**config.mk**
```make
export PLATFORM = asap7
export DESIGN_NAME = lsq_dmem_arbiter
export DESIGN_NICKNAME = d
export VERILOG_FILES = /design/src/rtl/rv32i_types.sv /design/src/rtl/load_align.sv /design/src/rtl/lsq_dmem_arbiter.sv
export SDC_FILE = /design/constraint.sdc
export NUM_CORES = 1
export LEC_CHECK = 0
export ABC_CLOCK_PERIOD_IN_PS = 510
export BUFFER_PORTS_ARGS = -buffer_cell BUFx2_ASAP7_75t_R
export CELL_PAD_IN_SITES_DETAIL_PLACEMENT = 1
export CELL_PAD_IN_SITES_GLOBAL_PLACEMENT = 1
export CORE_ASPECT_RATIO = 0.5
export CORE_UTILIZATION = 36
export CORNER = WC
export DETAILED_ROUTE_END_ITERATION = 16
export PLACE_DENSITY = 0.77
export SYNTH_ARGS = -nofsm -noshare
export SYNTH_HDL_FRONTEND = slang
export SYNTH_HIERARCHICAL = 1
export SYNTH_MINIMUM_KEEP_SIZE = 0
export SYNTH_SLANG_ARGS = --single-unit
```
**constraint.sdc**
```tcl
# times in ps, capacitances in fF
create_clock -name clk -period 510 [get_ports clk]
set_input_delay 102 -clock clk [delete_from_list [all_inputs] [get_ports clk]]
set_output_delay 102 -clock clk [all_outputs]
set_load 1 [all_outputs]
```
**src/rtl/rv32i_types.sv**
```systemverilog
// rv32i_types: shared types and constants for the LSQ data-memory path
package rv32i_types;
    localparam int LSQ_DEPTH = 8;
    localparam int PHYS_WIDTH = 6;
    localparam int ROB_IDX_WIDTH = 5;
    localparam logic [2:0] LB = 3'b000, LH = 3'b001, LW = 3'b010, LBU = 3'b100, LHU = 3'b101;
    typedef enum logic [1:0] {IDLE, LD_WAIT, ST_WAIT, LD_DROP} lsq_arb_state_t;
    // funct3[1:0] encodes access size for both signed and unsigned loads
    function automatic logic [3:0] load_rmask(input logic [2:0] funct3, input logic [1:0] off);
        return funct3[1:0] == 2'b00 ? 4'b0001 << off : funct3[1:0] == 2'b01 ? 4'b0011 << off : 4'b1111;
    endfunction
endpackage

```
**src/rtl/load_align.sv**
```systemverilog
// load_align: shifts cache read data down to the accessed bytes and extends per funct3
module load_align
    import rv32i_types::*;
(
    input  logic [31:0] rdata,
    input  logic [1:0]  off,
    input  logic [2:0]  funct3,
    output logic [31:0] data
);
    logic [31:0] sh;
    always_comb begin
        sh = rdata >> {off, 3'b000};
        data = funct3 == LB  ? {{24{sh[7]}}, sh[7:0]} :
               funct3 == LBU ? {24'b0, sh[7:0]} :
               funct3 == LH  ? {{16{sh[15]}}, sh[15:0]} :
               funct3 == LHU ? {16'b0, sh[15:0]} : sh;
    end
endmodule

```
**src/rtl/lsq_dmem_arbiter.sv**
```systemverilog
// lsq_dmem_arbiter: sequences the single data-cache port between LQ issue and SQ commit head
module lsq_dmem_arbiter
    import rv32i_types::*;
#(
    parameter int DEPTH = LSQ_DEPTH,
    parameter int STARVE_LIMIT = 4,
    localparam int ADDR_WIDTH = $clog2(DEPTH)
) (
    input  logic                     clk,
    input  logic                     rst,
    input  logic                     br_flush,
    input  logic                     lq_empty,
    input  logic                     ld_valid,
    input  logic [31:0]              ld_addr,
    input  logic [2:0]               ld_funct3,
    input  logic [PHYS_WIDTH-1:0]    ld_rd_paddr,
    input  logic [ROB_IDX_WIDTH-1:0] ld_rob_idx,
    input  logic                     st_valid,
    input  logic [ADDR_WIDTH-1:0]    st_index,
    input  logic [31:0]              st_addr,
    input  logic [3:0]               st_wmask,
    input  logic [31:0]              st_wdata,
    output logic                     lq_stall,
    output logic                     store_selected,
    output logic [ADDR_WIDTH-1:0]    store_selected_index,
    output logic [31:0]              dmem_addr,
    output logic [3:0]               dmem_rmask,
    output logic [3:0]               dmem_wmask,
    output logic [31:0]              dmem_wdata,
    input  logic                     dmem_resp,
    input  logic [31:0]              dmem_rdata,
    output logic                     ld_wb_valid,
    output logic [PHYS_WIDTH-1:0]    ld_wb_paddr,
    output logic [31:0]              ld_wb_data,
    output logic [ROB_IDX_WIDTH-1:0] ld_wb_rob_idx,
    output logic                     st_done
);
    localparam int CW = $clog2(STARVE_LIMIT) + 1;
    lsq_arb_state_t state, state_next;
    logic [31:0] req_addr, req_wdata, aligned;
    logic [2:0] req_funct3;
    logic [3:0] req_wmask;
    logic [PHYS_WIDTH-1:0] req_paddr;
    logic [ROB_IDX_WIDTH-1:0] req_rob_idx;
    logic [CW-1:0] starve_cnt;
    logic ld_prio, idle, st_grant, ld_grant, ld_resp;

    always_ff @(posedge clk) begin
        if (rst) state <= IDLE;
        else state <= state_next;
    end

    // a response always wins over a same-cycle flush; the flush then only suppresses writeback
    always_comb begin
        state_next = idle ? (st_grant ? ST_WAIT : ld_grant ? LD_WAIT : IDLE) :
                     dmem_resp ? IDLE :
                     (state == LD_WAIT && br_flush) ? LD_DROP : state;
    end

    // grant never looks at ld_valid on the store side, avoiding a loop through LQ can_issue
    always_comb begin
        idle = state == IDLE;
        st_grant = idle && st_valid && !ld_prio && !rst;
        ld_grant = idle && ld_valid && !st_grant && !br_flush && !rst;
        ld_resp = state == LD_WAIT && dmem_resp;
        store_selected = st_grant;
        store_selected_index = st_grant ? st_index : '0;
        lq_stall = !idle || st_grant;
        dmem_addr = {req_addr[31:2], 2'b00};
        dmem_wdata = req_wdata;
        dmem_rmask = (state == LD_WAIT || state == LD_DROP) ? load_rmask(req_funct3, req_addr[1:0]) : '0;
        dmem_wmask = state == ST_WAIT ? req_wmask : '0;
    end

    always_ff @(posedge clk) begin
        if (rst) begin
            req_addr <= '0;
            req_wdata <= '0;
            req_wmask <= '0;
            req_funct3 <= '0;
            req_paddr <= '0;
            req_rob_idx <= '0;
        end else if (st_grant) begin
            req_addr <= st_addr;
            req_wmask <= st_wmask;
            req_wdata <= st_wdata;
        end else if (ld_grant) begin
            req_addr <= ld_addr;
            req_funct3 <= ld_funct3;
            req_paddr <= ld_rd_paddr;
            req_rob_idx <= ld_rob_idx;
        end
    end

    load_align u_align (
        .rdata(dmem_rdata),
        .off(req_addr[1:0]),
        .funct3(req_funct3),
        .data(aligned)
    );

    always_ff @(posedge clk) begin
        if (rst) begin
            ld_wb_valid <= 1'b0;
            st_done <= 1'b0;
            ld_wb_data <= '0;
            ld_wb_paddr <= '0;
            ld_wb_rob_idx <= '0;
        end else begin
            ld_wb_valid <= ld_resp && !br_flush;
            st_done <= state == ST_WAIT && dmem_resp;
            if (ld_resp) begin
                ld_wb_data <= aligned;
                ld_wb_paddr <= req_paddr;
                ld_wb_rob_idx <= req_rob_idx;
            end
        end
    end

    // once ld_prio is set stores stay blocked, so the counter cannot run past the limit
    always_ff @(posedge clk) begin
        if (rst || br_flush || lq_empty || ld_grant) begin
            starve_cnt <= '0;
            ld_prio <= 1'b0;
        end else if (st_grant) begin
            starve_cnt <= starve_cnt + 1'b1;
            if (starve_cnt == CW'(STARVE_LIMIT - 1)) ld_prio <= 1'b1;
        end
    end

    assert property (@(posedge clk) disable iff (rst) !(idle && dmem_resp));
endmodule

```
==> flow_summary.toml, run 1 <==
[finish]
multiInputGateArea_um2 = 47.9
drive_gt1_share_pct = 52.0
area_growth_pct = 17.6
nFillCells = 1960
nets = 1234
final_util_pct = 43.6
seqCellArea_um2 = 38.8
antenna_cells = 0

[worst_setup_path]
critPathSlowestCell = "DFFHQNx1"
r2r_end = "ld_wb_data[30]$_SDFFE_PP0P_"
cp-startpoint = "req_addr[0]$_SDFFE_PP0P_"
arrival_ps = 389
required_ps = 408
crit_type = "reg2out"
path_max_fanout = 14
r2r_slack_ps = 39
startpoint_type = "flip-flop"
cp_slowest_stage_delay_ps = 82
reg2regPathDepth = 7
cp-end-kind = "output pin"
cp_cell_sequence = "INVx1 > BUFx6f > AND3x1 > OA21x2 > BUFx2"
reg2reg_from = "req_addr[0]$_SDFFE_PP0P_"

[grt]
grt_pass1_vias = 8330
grt_usage_pct = 8.92
globalRouteOverflowTotal = 0
grt_max_degree = 93
grt_pass1_wl_um = 4190

[placement]
hpwl_um = 2100
dpl_worst_slack_ps = 42.0
port_buffers = 275
gp_congestion = 0.560

[routing]
drcViolationCount = 0
dr.pass1.iters = 4
dr_wl_m3_um = 1350
m2Wirelength_um = 985
wl_m4_um = 170
via_per_inst = 6.87
ant_nets = 0
wl_um = 2780
drt_iter0_drc = 160
avgRoutedWirePerCell_um = 2.36
via_count = 8087

[floorplan]
io_pins = 278
num_rows = 44
die_area_um2 = 376
fp.dieH_um = 14.2
die_w_um = 26.4
core_um2 = 289
start_util_pct = 37.1

[hold_path]
hp-class = "in2reg"
hold_start = "st_wdata[29]"
min_to = "dmem_wdata[29]$_SDFFE_PP0P_"
hold_depth = 2

[synth]
synth_cell_types = 34
seq_area_frac_synth_pct = 36.1
synthCells = 906
syn_area_um2 = 107
syn_area_per_cell_um2 = 0.119
synth.ff_latch_count = 133
ys_warn_count = 33

[pwr]
p_total_w = 0.000730
powerDensity_mw_per_mm2 = 5780
peakVddDrop_uv = 2410
p_leak_nw = 1710

[cts]
cts.sinks = 133
clock_latency_ps = 113
cts_made_buffers = 17
cts_tree = "built"
clockBufferDepth = 2
clk_pin_slew_ps = 17
cts_root_buf = "BUFx8"
ctsHoldBuffers = 0
cts_max_level = 4

[sta]
max-slew-margin-rel_pct = 32.2
min_period_over_period_pct = 96.3
fmax_mhz = 2040
setup_viol = 0
hold_viol_final = 0
fin_crit_ps = 491
finalMaxSlewViolations = 0
finClkSkew_ps = 7.94
worst_pin_slew_ps = 217
setup_slack_ps = 18.6

[status]
run_status = "completed"

[job]
maxCapViolCount = 0
worst max path at each step:
stage / endpoint / slack, ps / cells past startpoint
floorplan: ld_wb_data[30]$_SDFFE_PP0P_ / 14 / 9
global placement: req_addr[8]$_SDFFE_PP0P_ / 48 / 7
detailed placement: req_addr[13]$_SDFFE_PP0P_ / 42 / 7
CTS: store_selected_index[0] / 2 / 5
global route: dmem_rmask[2] / -0.06 / 5
finish: dmem_rmask[2] / 19 / 5
layer usage:
metal  track usage (%)  share of wire (%)  vias up
M1                   -                  -     3219
M2                16.9                 35     4156
M3                18.4                 48      435
M4                3.51                6.1      277
M5                4.86                 10        0
M6                   0                  0        0
M7                   0                  0        -
cells in the final DEF (no fill, tap or decap), types with 2 or more instances in the layout:
cell type    n
NOR2x1      11
OR3x1        3
INVx3        3
AOI221x1    32
OA211x2     90
BUFx2      294
BUFx4f       6
INVx1      154
OAI21x1      5
NAND2x1     57
AND4x1       2
BUFx16f     16
AND2x2      57
OR2x2       36
XNOR2x2      2
INVx2        3
AOI21x1      2
BUFx5        2
DFFHQNx1   133
AO21x2       6
OA21x2      31
AO21x1      72
OR4x1        2
BUFx6f       6
BUFx10       3
BUFx3        4
AND3x1      45
TIELOx1      2
where the power goes:
part | internal [W] | switching, W
Sequential | 0.000265 | 0.00000736
Combinational | 0.0000719 | 0.0000629
Clock | 0.000215 | 0.000107
Total | 0.000551 | 0.000177
cells in the mapped netlist:
cell type	instances	share of area, %
AO32x1	1	0.11
BUFx5	1	0.11
NAND2x1	57	4.6
TIELOx1	1	0.041
AO211x2	1	0.22
OA211x2	90	9.8
BUFx3	26	2.1
AO21x2	6	0.57
INVx3	1	0.068
OR2x2	36	2.9
NAND2x2	1	0.14
AND2x2	57	4.6
BUFx2	105	7.1
AOI221x1	32	6.1
NOR2x1	11	0.90
OR5x1	1	0.11
AO32x2	1	0.12
OR3x1	4	0.33
AO21x1	72	5.9
AO221x1	1	0.14
OAI21x1	5	0.54
AND4x1	2	0.19
AOI21x1	2	0.22
DFFHQNx1	133	36
BUFx4f	4	0.43
INVx2	2	0.11
INVx11	1	0.18
BUFx12f	5	1.2
XNOR2x2	2	0.30
OR4x1	2	0.19
AND3x1	45	3.7
BUFx6f	11	1.5
OA21x2	31	2.9
INVx1	156	6.4
stage by stage:
step / TNS, ps / cells / hold WS (ps) / cell area [um2]
floorplan: 0 / 907 / 86.1 / 107
global placement: 0 / 1141 / 89.4 / 119
detailed placement: 0 / 1141 / 88.5 / 119
CTS: 0 / 1175 / 17.8 / 126
global route: -0.0556 / 1177 / 16.0 / 126
finish: 0 / 1177 / 23.0 / 126
repair_timing:
action,in CTS,in global routing
cloned,1,1
gates resized for setup,2,2
endpoints found under the setup margin,6,4
hold endpoints to repair,0,0
pin swaps,1,1
setup buffers,3,1
final cells by class:
class	instances	area share, %
multi-input cells	460	38.0
well taps	88	2.03
clock buffers	29	5.38
clock inverters	1	0.0577
repair buffers	303	18.0
flip-flops and latches	133	30.7
repair inverters	1	0.0693
tie cells	2	0.0693
inverters	160	5.74
state kept, by name, summed over array words and instances, names as in the netlist:
| name | count |
|---|---|
| dmem_wdata | 32 |
| ld_prio | 1 |
| ld_wb_data | 32 |
| ld_wb_paddr | 6 |
| ld_wb_rob_idx | 5 |
| ld_wb_valid | 1 |
| req_addr | 32 |
| req_funct3 | 3 |
| req_paddr | 6 |
| req_rob_idx | 5 |
| req_wmask | 4 |
| st_done | 1 |
| starve_cnt | 3 |
| state | 2 |
cells by family (layout without fill, tap and decap cells):
logic type / after synthesis / count (layout) / share of synthesized area [%]
AOI/OAI and AO/OA: 242 / 242 / 26.6
xor gates and xnor gates: 2 / 2 / 0.299
buffers and inverters: 312 / 494 / 19.2
DFF: 133 / 133 / 36.1
other: 1 / 2 / 0.0407
and+or+nand+nor: 216 / 216 / 17.7
critical path: cells and delay by family, from the launching register on:
kind | cells | cell delay [ps]
flip-flops | 1 | 82
AO/OA/AOI/OAI | 1 | 32
AND/OR/NAND/NOR | 1 | 40
buffers and inverters | 3 | 122
No activity file was read; power rests on OpenSTA's default activity.
==> inputs of run 2 (changes only) <==
--- a/config.mk
+++ b/config.mk
@@ -5,7 +5,7 @@
 export SDC_FILE = /design/constraint.sdc
 export NUM_CORES = 1
 export LEC_CHECK = 0
-export ABC_CLOCK_PERIOD_IN_PS = 510
+export ABC_CLOCK_PERIOD_IN_PS = 420
 export BUFFER_PORTS_ARGS = -buffer_cell BUFx2_ASAP7_75t_R
 export CELL_PAD_IN_SITES_DETAIL_PLACEMENT = 1
 export CELL_PAD_IN_SITES_GLOBAL_PLACEMENT = 1
==> constraint.sdc (replaced) <==
# times in ps, capacitances in fF
create_clock -name clk -period 420 [get_ports clk]
set_input_delay 84 -clock clk [delete_from_list [all_inputs] [get_ports clk]]
set_output_delay 84 -clock clk [all_outputs]
set_load 1 [all_outputs]
==> run 2 against run 1 <==
  * The flow now finishes with violations (negative setup slack)
  * First-iteration DRC count down 8.8%
  * Hold slack worse by 17 ps
  * Final cell count up 4.1%
  * Critical path type unchanged
  * Critical endpoint is now store_selected_index[2]
==> flow_summary.toml, run 2 (synthesized netlist as in run 1, its figures left out) <==
[cts]
clk_pin_slew_ps = 18
cts_root_buf = "BUFx8"
clock_latency_ps = 113
cts_tree = "built"
cts_made_buffers = 17
clockBufferDepth = 2
cts_max_level = 4
cts.sinks = 133

[sta]
setup_viol = 39
fin_hold_ws_ps = 6.28
fmax_mhz = 2200
max-slew-margin-rel_pct = 18.3
grt_setup_unrepaired = "yes"
min_period_over_period_pct = 108
hold_viol_final = 0
finalMaxSlewViolations = 0
fin_setup_tns_ps = -775
setup_slack_ps = -35.2
worst_pin_slew_ps = 261
finClkSkew_ps = 9.45
fin_crit_ps = 455

[pwr]
peakVddDrop_uv = 2580
powerDensity_mw_per_mm2 = 6830
p_leak_nw = 1860

[placement]
port_buffers = 275
gp_congestion = 0.574
dpl_worst_slack_ps = -7.27
hpwl_um = 2120
place_inst = 1162

[job]
maxCapViolCount = 0

[grt]
grt_pass1_vias = 8554
grt_usage_pct = 9.28
grt_max_degree = 93
globalRouteOverflowTotal = 0
grt_pass1_wl_um = 4350

[floorplan]
die_area_um2 = 376
die_w_um = 26.4
num_rows = 44
io_pins = 278
start_util_pct = 37.1
core_um2 = 289
fp.dieH_um = 14.2

[finish]
area_growth_pct = 23.1
nets = 1280
antenna_cells = 0
drive_gt1_share_pct = 54.4
final_common_cell = "BUFx2"
fin_cells = 1225
nFillCells = 1940
final_util_pct = 45.7
mostFrequentLayoutCells = "309 x BUFx2, 151 x INVx1, 133 x DFFHQNx1"

[worst_setup_path]
arrival_ps = 371
startpoint_type = "flip-flop"
crit_type = "reg2out"
r2r_slack_ps = -25
cp-end-kind = "output pin"
reg2reg_from = "req_addr[1]$_SDFFE_PP0P_"
cp-startpoint = "state[1]$_SDFFE_PP0P_"
reg2regPathDepth = 8
r2r_end = "ld_wb_data[28]$_SDFFE_PP0P_"
required_ps = 336
worst_setup_path_endpoint = "store_selected_index[2]"
path_max_fanout = 5

[routing]
via_per_inst = 6.90
dr.pass1.iters = 3
wl_m4_um = 168
drcViolationCount = 0
drt_iter0_drc = 146
ant_nets = 0
avgRoutedWirePerCell_um = 2.37
dr_wl_m3_um = 1400
via_count = 8454
wl_um = 2900
m2Wirelength_um = 1010

[hold_path]
hold_start = "st_wdata[5]"
hp-class = "in2reg"

[status]
violations = "negative setup slack"
run_status = "complete, but fails checks"
==> run 2: power by group <==
group / leakage (nW) / switching, W / internal [W]
sequential: 352 / 0.00000881 / 0.000322
clock: 144 / 0.000134 / 0.000254
combinational: 1360 / 0.0000824 / 0.0000996
total: 1860 / 0.000225 / 0.000676
==> run 2: layer usage <==
layer	vias to the layer above	GRT usage (%)	part of all wire (%)
M7	-	0	0
M6	0	0	0
M5	0	5.85	11
M4	284	3.05	5.8
M3	458	19.1	48
M2	4395	17.5	35
M1	3317	-	-
==> run 2: worst min-delay path by stage <==
stage,depth (start not counted),to,slack (ps)
after global routing,2,dmem_wdata[14]$_SDFFE_PP0P_,0.09
final,2,dmem_wdata[5]$_SDFFE_PP0P_,6
after floorplan,1,req_addr[10]$_SDFFE_PP0P_,86
after global placement,1,req_addr[28]$_SDFFE_PP0P_,89
after detailed placement,1,req_addr[31]$_SDFFE_PP0P_,88
after CTS,2,dmem_wdata[21]$_SDFFE_PP0P_,0.2
==> run 2: final cells by class <==
cell class / instances / area [um2] / area share [%]
Multi-Input combinational cell: 461 / 48.8 / 36.9
Sequential cell: 133 / 38.8 / 29.3
Timing Repair Buffer: 348 / 27.7 / 20.9
Inverter: 160 / 7.33 / 5.55
Clock buffer: 26 / 6.44 / 4.87
Tap cell: 88 / 2.57 / 1.94
Clock inverter: 6 / 0.467 / 0.353
Timing Repair inverter: 1 / 0.0875 / 0.0662
Tie cell: 2 / 0.0875 / 0.0662
==> run 2: repair_timing <==
| action | CTS | global route |
|---|---|---|
| cloned | 6 | 1 |
| hold buffers | 1 | 11 |
| hold endpoints to repair | 1 | 11 |
| resized for setup | 36 | 22 |
| setup buffers | 6 | 7 |
| pin swaps | 8 | 11 |
| setup endpoints to repair | 37 | 63 |
==> run 2: critical path, cell delays in order, from the launching register on <==
cell and delay, ps:
DFFHQNx1 93, NAND2x2 20, OR3x2 76, INVx11 18, AND2x4 29, BUFx6f 21
==> run 2: through the flow <==
stage	cell area, um2	total power (W)
after detailed placement	121	0.000508
after floorplan	108	0.000467
after global placement	121	0.000505
after global routing	132	0.000930
after CTS	130	0.000902
final	132	0.000903
==> inputs of run 3 (changes only) <==
--- a/config.mk
+++ b/config.mk
@@ -5,15 +5,17 @@
 export SDC_FILE = /design/constraint.sdc
 export NUM_CORES = 1
 export LEC_CHECK = 0
+export ABC_AREA = 1
 export ABC_CLOCK_PERIOD_IN_PS = 420
 export BUFFER_PORTS_ARGS = -buffer_cell BUFx2_ASAP7_75t_R
 export CELL_PAD_IN_SITES_DETAIL_PLACEMENT = 1
 export CELL_PAD_IN_SITES_GLOBAL_PLACEMENT = 1
 export CORE_ASPECT_RATIO = 0.5
-export CORE_UTILIZATION = 36
+export CORE_UTILIZATION = 37
 export CORNER = WC
 export DETAILED_ROUTE_END_ITERATION = 16
-export PLACE_DENSITY = 0.77
+export PLACE_DENSITY = 0.78
+export SLEW_MARGIN = 20
 export SYNTH_ARGS = -nofsm -noshare
 export SYNTH_HDL_FRONTEND = slang
 export SYNTH_HIERARCHICAL = 1
==> run 3 against run 2 <==
  * The flow still finishes with violations (negative setup slack)
  * Total power grew 18%
  * Critical path depth shrank 1
  * Non-clock buffer count grew 17
  * Clock skew grew 1.8 ps
  * Design area grew 16%
  * First-iteration DRC count shrank 21%
  * Sequential cell count is the same
  * Critical endpoint is now store_selected_index[1]
  * Largest cell class unchanged
  * Largest power group unchanged
==> flow_summary.toml, run 3 <==
[synth]
synth_flop_cell = "DFFHQNx1"
synth_compound_area_share_pct = 36.5
synth-simple-area-share_pct = 16.0
netlist_top_cells_area = "DFFHQNx1 32%, AOI21x1 18%, OAI21x1 14%"
synth_common_cells = "200 x INVx1, 182 x AOI21x1, 141 x OAI21x1"
async_flop_share_pct = 0
yosys.area.top_type = "DFFHQNx1"
synthXorXnorAreaFrac_pct = 0.134
synth.ff_latch_count = 133
synth_most_common_cell = "INVx1"
synth_top_area_share_pct = 32.3
syn_area_per_cell_um2 = 0.119
synth_comb_area_leader = "compound AO/OA/AOI/OAI gates"
syn_area_um2 = 120
synthCells = 1005
synthAdderAreaFrac_pct = 0
synth_cell_types = 31
ys_warn_count = 33
seq_area_frac_synth_pct = 32.3

[grt]
grt_pass1_wl_um = 4580
globalRouteOverflowTotal = 0
grt_pass1_vias = 9345
grt_usage_pct = 8.88
grt_max_degree = 52

[worst_setup_path]
cp_slowest_stage_delay_ps = 98
r2r_slack_ps = 12
crit_cells = 4
crit_type = "reg2out"
critPathSlowestCell = "DFFHQNx1"
cp-end-kind = "output pin"
path_max_fanout = 5
arrival_ps = 352
cp_cell_sequence = "NAND3x2 > NOR2x2 > AND2x2 > BUFx3"
cp_top_family = "simple AND/OR/NAND/NOR gates"
cp-startpoint = "ld_prio$_SDFFE_PP0P_"
startpoint_type = "flip-flop"
reg2reg_from = "req_addr[0]$_SDFFE_PP0P_"
required_ps = 336
critPathBufInv = 1
worst_setup_path_endpoint = "store_selected_index[1]"
r2r_end = "ld_wb_data[20]$_SDFFE_PP0P_"
reg2regPathDepth = 9

[cts]
cts.sinks = 133
clock_latency_ps = 115
cts_root_buf = "BUFx8"
cts_made_buffers = 17
clk_pin_slew_ps = 18
clockBufferDepth = 2
cts_max_level = 4
cts_tree = "built"

[pwr]
p_leak_nw = 1960
powerDensity_mw_per_mm2 = 6960
p_int_w = 0.000762
netSwitchingPower_w = 0.000305
swShare_pct = 28.6
power.share.sequential_pct = 31.8
clkPwrFrac_pct = 43.5
peakVddDrop_uv = 2560
combPwrFrac_pct = 24.7

[floorplan]
io_pins = 278
fp.dieH_um = 14.7
start_util_pct = 38.0
die_area_um2 = 405
core_um2 = 316
num_rows = 46
die_w_um = 27.5

[routing]
via_count = 9136
via_per_inst = 6.45
dr.pass1.iters = 3
avgRoutedWirePerCell_um = 2.08
ant_nets = 0
wl_um = 2940
drt_iter0_drc = 115
drcViolationCount = 0

[sta]
worst_pin_slew_ps = 241
fin_crit_ps = 436
finalMaxSlewViolations = 0
max-slew-margin-rel_pct = 24.6
hold_viol_final = 0
min_period_over_period_pct = 104
fmax_mhz = 2290
fin_setup_tns_ps = -95.6
grt_setup_unrepaired = "yes"
finClkSkew_ps = 11.2
setup_slack_ps = -15.9
setup_viol = 7

[job]
maxCapViolCount = 0

[finish]
final_common_cell = "BUFx2"
drive_gt1_share_pct = 33.9
final_util_pct = 48.6
nets = 1443
area_growth_pct = 28.0
antenna_cells = 0
mostFrequentLayoutCells = "305 x BUFx2, 194 x INVx1, 182 x AOI21x1"

[status]
run_status = "complete, but fails checks"
violations = "negative setup slack"

[hold_path]
hp-class = "in2reg"

[placement]
port_buffers = 275
gp_congestion = 0.568
hpwl_um = 2320
run 3: changes by cell type after synthesis, sizes merged, moves of 18 or more:
cell and delta:
AOI221 -32, AND3 -38, AND2 -42, OR2 -35
INV +46, OA21 -23, AO21 -53, AOI21 +180
NOR2 +49, NOR3 +32, OAI21 +136, AOI211 +18
OA211 -90, BUF -49
run 3: cell type report:
class,instances,area (um2)
clock buffer,27,7.96
multi-input combinational,562,63.3
tap,116,3.38
timing repair buffer,365,30.2
clock inverter,5,0.423
inverter,206,9.49
tie,2,0.0875
fill,2196,162
sequential,133,38.8
run 3: metrics by stage:
| step | total power (W) | area, um2 | cells | hold slack (ps) | worst slack (ps) |
|---|---|---|---|---|---|
| 5_1_grt | 0.00110 | 154 | 1416 | -0.290 | -35.4 |
| 2_1_floorplan | 0.000538 | 120 | 1006 | 75.5 | 1.88 |
| 4_1_cts | 0.00106 | 150 | 1386 | 2.69 | -17.4 |
| 3_5_place_dp | 0.000596 | 140 | 1343 | 78.6 | 6.04 |
| 3_3_place_gp | 0.000592 | 140 | 1343 | 77.6 | 11.5 |
| 6_report | 0.00107 | 154 | 1416 | 4.01 | -15.9 |
run 3: worst min path at each step:
stage / start / end / slack, ps / cells after the start
6_report: st_wdata[16] / dmem_wdata[16]$_SDFFE_PP0P_ / 4 / 3
5_1_grt: st_wdata[16] / dmem_wdata[16]$_SDFFE_PP0P_ / -0.3 / 3
4_1_cts: st_wdata[4] / dmem_wdata[4]$_SDFFE_PP0P_ / 3 / 3
3_5_place_dp: dmem_wdata[18]$_SDFFE_PP0P_ / dmem_wdata[18]$_SDFFE_PP0P_ / 79 / 1
3_3_place_gp: dmem_wdata[25]$_SDFFE_PP0P_ / dmem_wdata[25]$_SDFFE_PP0P_ / 78 / 1
2_1_floorplan: dmem_wdata[12]$_SDFFE_PP0P_ / dmem_wdata[12]$_SDFFE_PP0P_ / 75 / 1
run 3: what timing repair did:
item                                    in CTS  in global routing
hold buffers                                 0                 20
pin swaps                                    6                  8
gates cloned                                 0                  2
gates resized for setup                     32                 19
setup buffers                               12                  4
hold endpoints to repair                     0                 20
endpoints found under the setup margin      13                 43
run 3: kinds of logic after synthesis:
group           after synthesis
compound gates              374
flops                       133
simple gates                187
other cells                   1
xor+xnor                      1
buf+inv                     309
run 3: power by group through the flow:
stage	clock [W]	sequential [W]	combinational (W)
after floorplan	0	0.000346	0.000191
after global placement	0	0.000348	0.000244
after detailed placement	0	0.000348	0.000248
after CTS	0.000469	0.000340	0.000255
after global routing	0.000481	0.000340	0.000279
final	0.000465	0.000340	0.000264
run 3: per-layer routing:
metal  global-route usage (%)  vias up  wire length (um)
M6                          0        0                 0
M5                       5.30        0               302
M7                          0        -                 0
M2                       16.1     4736               972
M3                       19.2      408              1510
M4                       2.72      281               151
M1                          -     3711                 -
run 3: worst reg2reg max path: stages, from the launching register on:
cell and delay [ps]:
DFFHQNx1 89, INVx3 22, BUFx6f 37, BUFx12f 35, AOI211x1 36, OAI21x1 51, BUFx10 55, OAI21x1 25
OAI21x1 25, AOI21x1 19
